[src/rtl/edge_trig_sched.sv]
// Round-robin scheduler for N requesters that share one external registered
// compare-add/sub unit. Only one operation is in flight at any time.
module edge_trig_sched #(
    parameter int N       = 4,
    parameter int W       = 8,
    parameter int ALU_LAT = 1
) (
    input  logic             clk_i,
    input  logic             rst_i,
    input  logic [N-1:0]     req_valid_i,
    output logic [N-1:0]     req_ready_o,
    input  logic [N*W-1:0]   req_a_i,
    input  logic [N*W-1:0]   req_b_i,
    output logic [N-1:0]     rsp_valid_o,
    input  logic [N-1:0]     rsp_ready_i,
    output logic [W-1:0]     rsp_data_o,
    output logic [W-1:0]     alu_a_o,
    output logic [W-1:0]     alu_b_o,
    input  logic [W-1:0]     alu_res_i,
    output logic             busy_o
);

    localparam int IDW = $clog2(N);
    localparam int CW  = $clog2(ALU_LAT + 1);

    typedef enum logic [1:0] {
        S_IDLE  = 2'd0,
        S_GRANT = 2'd1,
        S_WAIT  = 2'd2,
        S_RESP  = 2'd3
    } state_t;

    state_t          state_q;
    logic [IDW-1:0]  gid_q;
    logic [IDW-1:0]  ptr_q;
    logic [CW-1:0]   cnt_q;
    logic [N-1:0]    req_ready_q;
    logic [N-1:0]    rsp_valid_q;
    logic [W-1:0]    rsp_data_q;
    logic [W-1:0]    alu_a_q;
    logic [W-1:0]    alu_b_q;
    logic            busy_q;

    logic [IDW-1:0]  gid_d;
    logic [IDW-1:0]  ptr_d;
    logic [W-1:0]    alu_a_d;
    logic [W-1:0]    alu_b_d;
    logic [W-1:0]    a_arr_s [N];
    logic [W-1:0]    b_arr_s [N];

    // First valid requester at or above the pointer, wrapping; later hits in
    // the descending scan overwrite earlier ones, so the nearest one wins.
    function automatic logic [IDW-1:0] pick(input logic [N-1:0] v, input logic [IDW-1:0] p);
        logic [IDW-1:0] r;
        int             idx;
        r = p;
        for (int k = N - 1; k >= 0; k--) begin
            idx = (int'(p) + k) % N;
            if (v[idx[IDW-1:0]]) begin
                r = idx[IDW-1:0];
            end else begin
                r = r;
            end
        end
        return r;
    endfunction

    function automatic logic [N-1:0] onehot(input logic [IDW-1:0] i);
        logic [N-1:0] r;
        r    = '0;
        r[i] = 1'b1;
        return r;
    endfunction

    for (genvar g = 0; g < N; g++) begin : g_slice
        assign a_arr_s[g] = req_a_i[g*W +: W];
        assign b_arr_s[g] = req_b_i[g*W +: W];
    end

    // Arbitration result, operand mux and pointer advance for the current grant.
    always_comb begin
        gid_d   = pick(req_valid_i, ptr_q);
        alu_a_d = a_arr_s[gid_q];
        alu_b_d = b_arr_s[gid_q];
        ptr_d   = (gid_q == IDW'(N - 1)) ? '0 : gid_q + 1'b1;
    end

    // Scheduler FSM with all handshake and ALU outputs registered.
    always_ff @(posedge clk_i or posedge rst_i) begin
        if (rst_i) begin
            state_q     <= S_IDLE;
            gid_q       <= '0;
            ptr_q       <= '0;
            cnt_q       <= '0;
            req_ready_q <= '0;
            rsp_valid_q <= '0;
            rsp_data_q  <= '0;
            alu_a_q     <= '0;
            alu_b_q     <= '0;
            busy_q      <= 1'b0;
        end else begin
            case (state_q)
                S_IDLE: begin
                    if (|req_valid_i) begin
                        gid_q       <= gid_d;
                        req_ready_q <= onehot(gid_d);
                        busy_q      <= 1'b1;
                        state_q     <= S_GRANT;
                    end else begin
                        state_q     <= S_IDLE;
                    end
                end
                S_GRANT: begin
                    req_ready_q <= '0;
                    if (req_valid_i[gid_q]) begin
                        alu_a_q <= alu_a_d;
                        alu_b_q <= alu_b_d;
                        cnt_q   <= '0;
                        state_q <= S_WAIT;
                    end else begin
                        busy_q  <= 1'b0;
                        state_q <= S_IDLE;
                    end
                end
                S_WAIT: begin
                    if (cnt_q == CW'(ALU_LAT)) begin
                        rsp_data_q  <= alu_res_i;
                        rsp_valid_q <= onehot(gid_q);
                        state_q     <= S_RESP;
                    end else begin
                        cnt_q       <= cnt_q + 1'b1;
                    end
                end
                S_RESP: begin
                    if (rsp_ready_i[gid_q]) begin
                        rsp_valid_q <= '0;
                        ptr_q       <= ptr_d;
                        busy_q      <= 1'b0;
                        state_q     <= S_IDLE;
                    end else begin
                        state_q     <= S_RESP;
                    end
                end
                default: begin
                    req_ready_q <= '0;
                    rsp_valid_q <= '0;
                    busy_q      <= 1'b0;
                    state_q     <= S_IDLE;
                end
            endcase
        end
    end

    assign req_ready_o = req_ready_q;
    assign rsp_valid_o = rsp_valid_q;
    assign rsp_data_o  = rsp_data_q;
    assign alu_a_o     = alu_a_q;
    assign alu_b_o     = alu_b_q;
    assign busy_o      = busy_q;

endmodule

[config.mk]
export PLATFORM = ihp-sg13g2
export DESIGN_NAME = edge_trig_sched
export DESIGN_NICKNAME = d
export VERILOG_FILES = /design/src/rtl/edge_trig_sched.sv
export SDC_FILE = /design/constraint.sdc
export NUM_CORES = 1
export LEC_CHECK = 0
export BUFFER_PORTS_ARGS = -buffer_cell sg13g2_buf_2
export CORE_ASPECT_RATIO = 1.1
export CORE_MARGIN = 17
export CORE_UTILIZATION = 48
export CTS_CLUSTER_SIZE = 6
export DETAILED_ROUTE_END_ITERATION = 8
export PLACE_DENSITY = 0.93
export SYNTH_ARGS = -nofsm -noshare
export SYNTH_HDL_FRONTEND = slang
export SYNTH_SLANG_ARGS = --single-unit
export TNS_END_PERCENT = 100
[constraint.sdc]
create_clock -name clk_i -period 1.4 [get_ports clk_i]
set_clock_uncertainty 0.05 [all_clocks]
set_input_delay 0.14 -clock clk_i [delete_from_list [all_inputs] [get_ports clk_i]]
set_output_delay 0.14 -clock clk_i [all_outputs]
set_load 0.01 [all_outputs]
## Word level (Yosys, flattened, before mapping)

Index checks and enable logic that the tools add are counted.

- Register bits: 40
- Input port bits: 82

- $add $sub $neg: 5
- Order comparisons: 9
- Eq/ne operators: 9
- Multiplexer cells: 44
- Bitwise gates (word level): 1
- Reductions and logical operators: 16

Operators by type and width:

| cell | count |
|---|---|
| $bmux 8 s2 | 2 |
| $mux 8 | 4 |
| $lt 2x3->1 const B | 6 |
| $mux 2 | 8 |
| $pmux 4 s2 | 2 |
| $mux 1 | 14 |
| $bmux 1 s2 | 6 |
| $mux 4 | 3 |
| $reduce_and 2->1 | 6 |
| $ne 2x2->1 const B | 5 |
| $pmux 2 s4 | 1 |
| $eq 2x2->1 const B | 3 |
| $reduce_bool 2->1 | 3 |
| $add 2x1->2 const B | 2 |
| $add 2x2->2 const B | 2 |
| $demux 1 s2 | 2 |
| $ge 2x1->1 const B | 2 |
| $reduce_and 4->1 | 1 |
| $reduce_or 4->1 | 1 |
| $ge 3x3->1 const B | 1 |
| $not 2->3 | 1 |
| $pmux 1 s3 | 1 |
| $reduce_and 3->1 | 1 |
| $reduce_bool 3->1 | 1 |
| 5 further kinds | 6 |

## Longest topological paths before layout

- Depth after elaboration: 13
- Mapped depth: 7
- Gate-level depth less buffers: 5

## Worst setup path before layout

Ideal clock, no wire load.

- Kind: reg2reg
- Start point: register gid_q[0]
- End point: register alu_a_q[6], in the netlist alu_a_o[6]
- Library setup time: 0.118 ns
- Data arrival time: 0.948 ns
- Setup slack: 0.284 ns
- Stages on the path, launching flop included: 7
- Path buffers: 2
- Clock period less this slack: 1.116 ns
- Cells stage by stage: dfrbpq_1 > buf_8 > mux4_1 > nor2b_2 > nand2_2 > buf_8 > mux2_1

- Longest elaborated chain between the ends: 4

RTL lines:

| what | line | source |
|---|---|---|
| start: declaration | 34 | `logic [IDW-1:0] gid_q;` |
| start signal: assignment | 105 | `gid_q <= gid_d;` |
| $not 2->3 (implied by the code) | 83 | `alu_a_d = a_arr_s[gid_q];` |
| $bmux 8 s2 | 83 |  |
| $mux 8 (implied by the code) (2 in a row) | 83 |  |
| end signal: assignment | 116 | `alu_a_q <= alu_a_d;` |
| end: declaration | 40 | `logic [W-1:0] alu_a_q;` |

Several ways; a longest one is shown, not always the timed one. The select of a mux whose other input is x is not followed.
A chain may end at the register's enable or synchronous reset.

## Worst setup path in the final report

- Start point: register gid_q[1]
- End point: register alu_b_q[7], in the netlist alu_b_o[7]

- Longest elaborated chain between the ends: 4

RTL lines:

| what | line | source |
|---|---|---|
| $not 2->3 (implied by the code) | 84 | `alu_b_d = b_arr_s[gid_q];` |
| $bmux 8 s2 | 84 |  |
| $mux 8 (implied by the code) (2 in a row) | 84 |  |
| end signal: assignment | 117 | `alu_b_q <= alu_b_d;` |
| end: declaration | 41 | `logic [W-1:0] alu_b_q;` |

Several ways; a longest one is shown, not always the timed one. The select of a mux whose other input is x is not followed.

==> flow_summary_export.csv <==
group,metric,value,unit
outcome,status,"complete, no violations",
power,switching_share,0.254,
timing,hold_viol,0,
placement,dp.cells,287,
clock_tree,cts-root-buf,"buf_4",
placement,dpl.hpwl,7530,microns
floorplan,fp.dieH,128,microns
setup_path,worstRegToRegCells,4,
power,pwr-share-clk,0.092,
timing,setup_slack,139,ps
timing,setup-tns-final,0,ps
clock_tree,clkSinkCount,40,
logic_synthesis,netlist.area_leader.share,0.508,
logic_synthesis,synth.area.top_cells,"dfrbpq_1 (51%), mux4_1 (18%), mux2_1 (12%)",
cells_and_area,multi_input_area,1740,sq um
timing,min_period_over_period,0.901,
setup_path,worstPathMaxFanout,8,
clock_tree,cts_buffer_depth,2,
floorplan,die_x,119,microns
timing,slew_viol_final,0,
logic_synthesis,ys_seq_area_frac,0.508,
clock_tree,htreeDepth,3,
clock_tree,ctsResizeCount,0,
logic_synthesis,synth_warnings,1,
job,max_cap_violations,0,
logic_synthesis,synth_nets,248,
placement,dp_slack,149,ps
timing,tightest_slew,348,ps
floorplan,core_area,7710,sq um
route,drtPass1Iterations,4,
cells_and_area,fillers,372,
route,wire_per_inst,29.9,microns
placement,place_congestion,0.587,
grt,gr-total-overflow,0,
setup_path,critPathArrivalTime,1320,ps
timing,slew_headroom,0.861,
logic_synthesis,synth_seq_cells,40,
route,first_iter_violations,87,
setup_path,start_kind,"flop",
grt,antenna_found_initial,0,
clock_tree,cts_tree,"done",
power,p_sw,1.30,mW
logic_synthesis,synth_area_per_cell,23.2,sq um
power,p_int,3.80,mW
route,routed_wl,8850,microns
grt,grt_pass1_vias,1877,
power,peakVddDrop,0.0144,V
cells_and_area,final_area,5050,sq um
power,power.leakage,205,nW
route,antenna_left,0,
cells_and_area,area_delta_synth_final,30.7,%
route,vias,1726,
worst_hold_path,hold_class,"input port to flop",
setup_path,crit_required,1450,ps
floorplan,rows,24,
cells_and_area,final_util,0.655,
placement,post_dp_cell_area,4920,sq um
timing,finalSetupViolCount,0,
cells_and_area,diodes,0,
timing,timing.hold.ws,58.7,ps
setup_path,end_kind,"flop",
timing,timing.final.crit_period,1260,ps
setup_path,crit_type,"flop to flop",
placement,port_buffers,114,
floorplan,io_pins,115,
cells_and_area,fin_cells,296,
floorplan,nWellTaps,0,
power,p_seq_frac,0.502,
route,via_per_inst,5.83,
cells_and_area,fin_nets,380,
worst_hold_path,holdPathStages,2,
timing,max_freq,793,MHz
logic_synthesis,synth_cell_types,25,
clock_tree,holdBufCountCts,0,
clock_tree,cts-buffers-inserted,9,
floorplan,initial_utilization,0.501,
logic_synthesis,synth_area,3860,sq um
timing,rsz0062_at_grt,"false",
grt,grt_pass1_wl,13100,microns
timing,drv_fanout,0,
clock_tree,clk_latency,220,ps
clock_tree,clk_pin_slew,40,ps
logic_synthesis,synthCells,166,
grt,track_usage,0.0807,
cells_and_area,seq_area,1960,sq um
route,drc,0,
power,combinationalPowerShare,0.406,
floorplan,dieArea,15300,sq um
power,pwr_density_cell,1010,nW/um^2
grt,grt_max_degree,9,
clock_tree,postCtsSetupBuffers,0,
logic_synthesis,synth_area_leader_cell,"dfrbpq_1",
cells_and_area,final_layout_size_suffix_gt1_frac,0.443,
power,power,5.09,mW
[cell usage in the layout, fill, tap and decap left out, drive strengths merged, types with 2 or more instances in the layout]
cell type  netlist  routed
a21o             2       2
nor2             4       4
buf             12     142
dfrbpq          40      40
o21ai           14      14
a21oi            2       2
inv              6       6
mux4            18      18
nand2           12      12
mux2            26      26
nand3            7       7
nand2b           9       9
nor2b            5       5
nor3             2       2
[logic make-up after synthesis]
logic type | after synthesis | synth area share
multiplexers | 44 | 0.300
AND/OR/NAND/NOR | 44 | 0.100
flip-flops | 40 | 0.508
AO/OA/AOI/OAI | 20 | 0.0508
buffers and inverters | 18 | 0.0414
[flip-flops by register name (all words and copies together), names as in the netlist]
signal	flops
alu_b_o	8
alu_a_o	8
rsp_valid_o	4
gid_q	2
ptr_q	2
cnt_q	1
busy_o	1
rsp_data_o	8
req_ready_o	4
state_q	2
[area by class of cell]
cell class,instances,area share
flip-flops and latches,40,0.388
clock buffers,9,0.0259
inverters,6,0.00647
multi-input cells,108,0.345
repair buffers,133,0.234
[synth_stat cells]
cell type and number:
dfrbpq_1 40, mux2_1 26, mux4_1 18, o21ai_1 14
nand2_1 11, nand2b_1 9, nand3_1 7, buf_1 6
inv_1 6, buf_2 4, nor2_1 4, nor2b_1 4
a21o_1 2, a21oi_1 2, buf_8 2, nor3_1 2
a221oi_1 1, a22oi_1 1, and2_1 1, nand2_2 1
nand3b_1 1, nand4_1 1, nor2b_2 1, or2_1 1
or3_1 1
[worst max-delay path, stage by stage (launching register included)]
cell and delay [ps]:
dfrbpq_1 290, buf_2 180, buf_1 210, mux4_1 290
mux2_1 120
[final timing paths]
path | start | to | slack [ps]
min reg2reg | state_q[0] | cnt_q | 240
max | gid_q[1] | alu_b_o[7] | 140
max in group asynchronous | rst_i | rsp_data_o[6] | 740
min | alu_res_i[2] | rsp_data_o[2] | 60
min in group asynchronous | rst_i | rsp_data_o[2] | 200
max reg2reg | gid_q[1] | alu_b_o[7] | 140
[power groups by stage]
stage | clock network, mW | registers (mW) | logic, mW
final | 0.470 | 2.56 | 2.07
after global routing | 0.529 | 2.61 | 2.22
after CTS | 0.483 | 2.57 | 2.08
after detailed placement | 0 | 2.59 | 2.07
after global placement | 0 | 2.57 | 2.00
after floorplan | 0 | 2.59 | 1.42
[layer usage]
layer | track usage | vias to the layer above | wire [microns]
Metal1 | - | 923 | -
Metal2 | 0.216 | 743 | 4800
Metal3 | 0.115 | 60 | 3580
Metal4 | 0.00597 | 0 | 473
Metal5 | 0 | - | 0
Power figures use the tool's default switching activity.
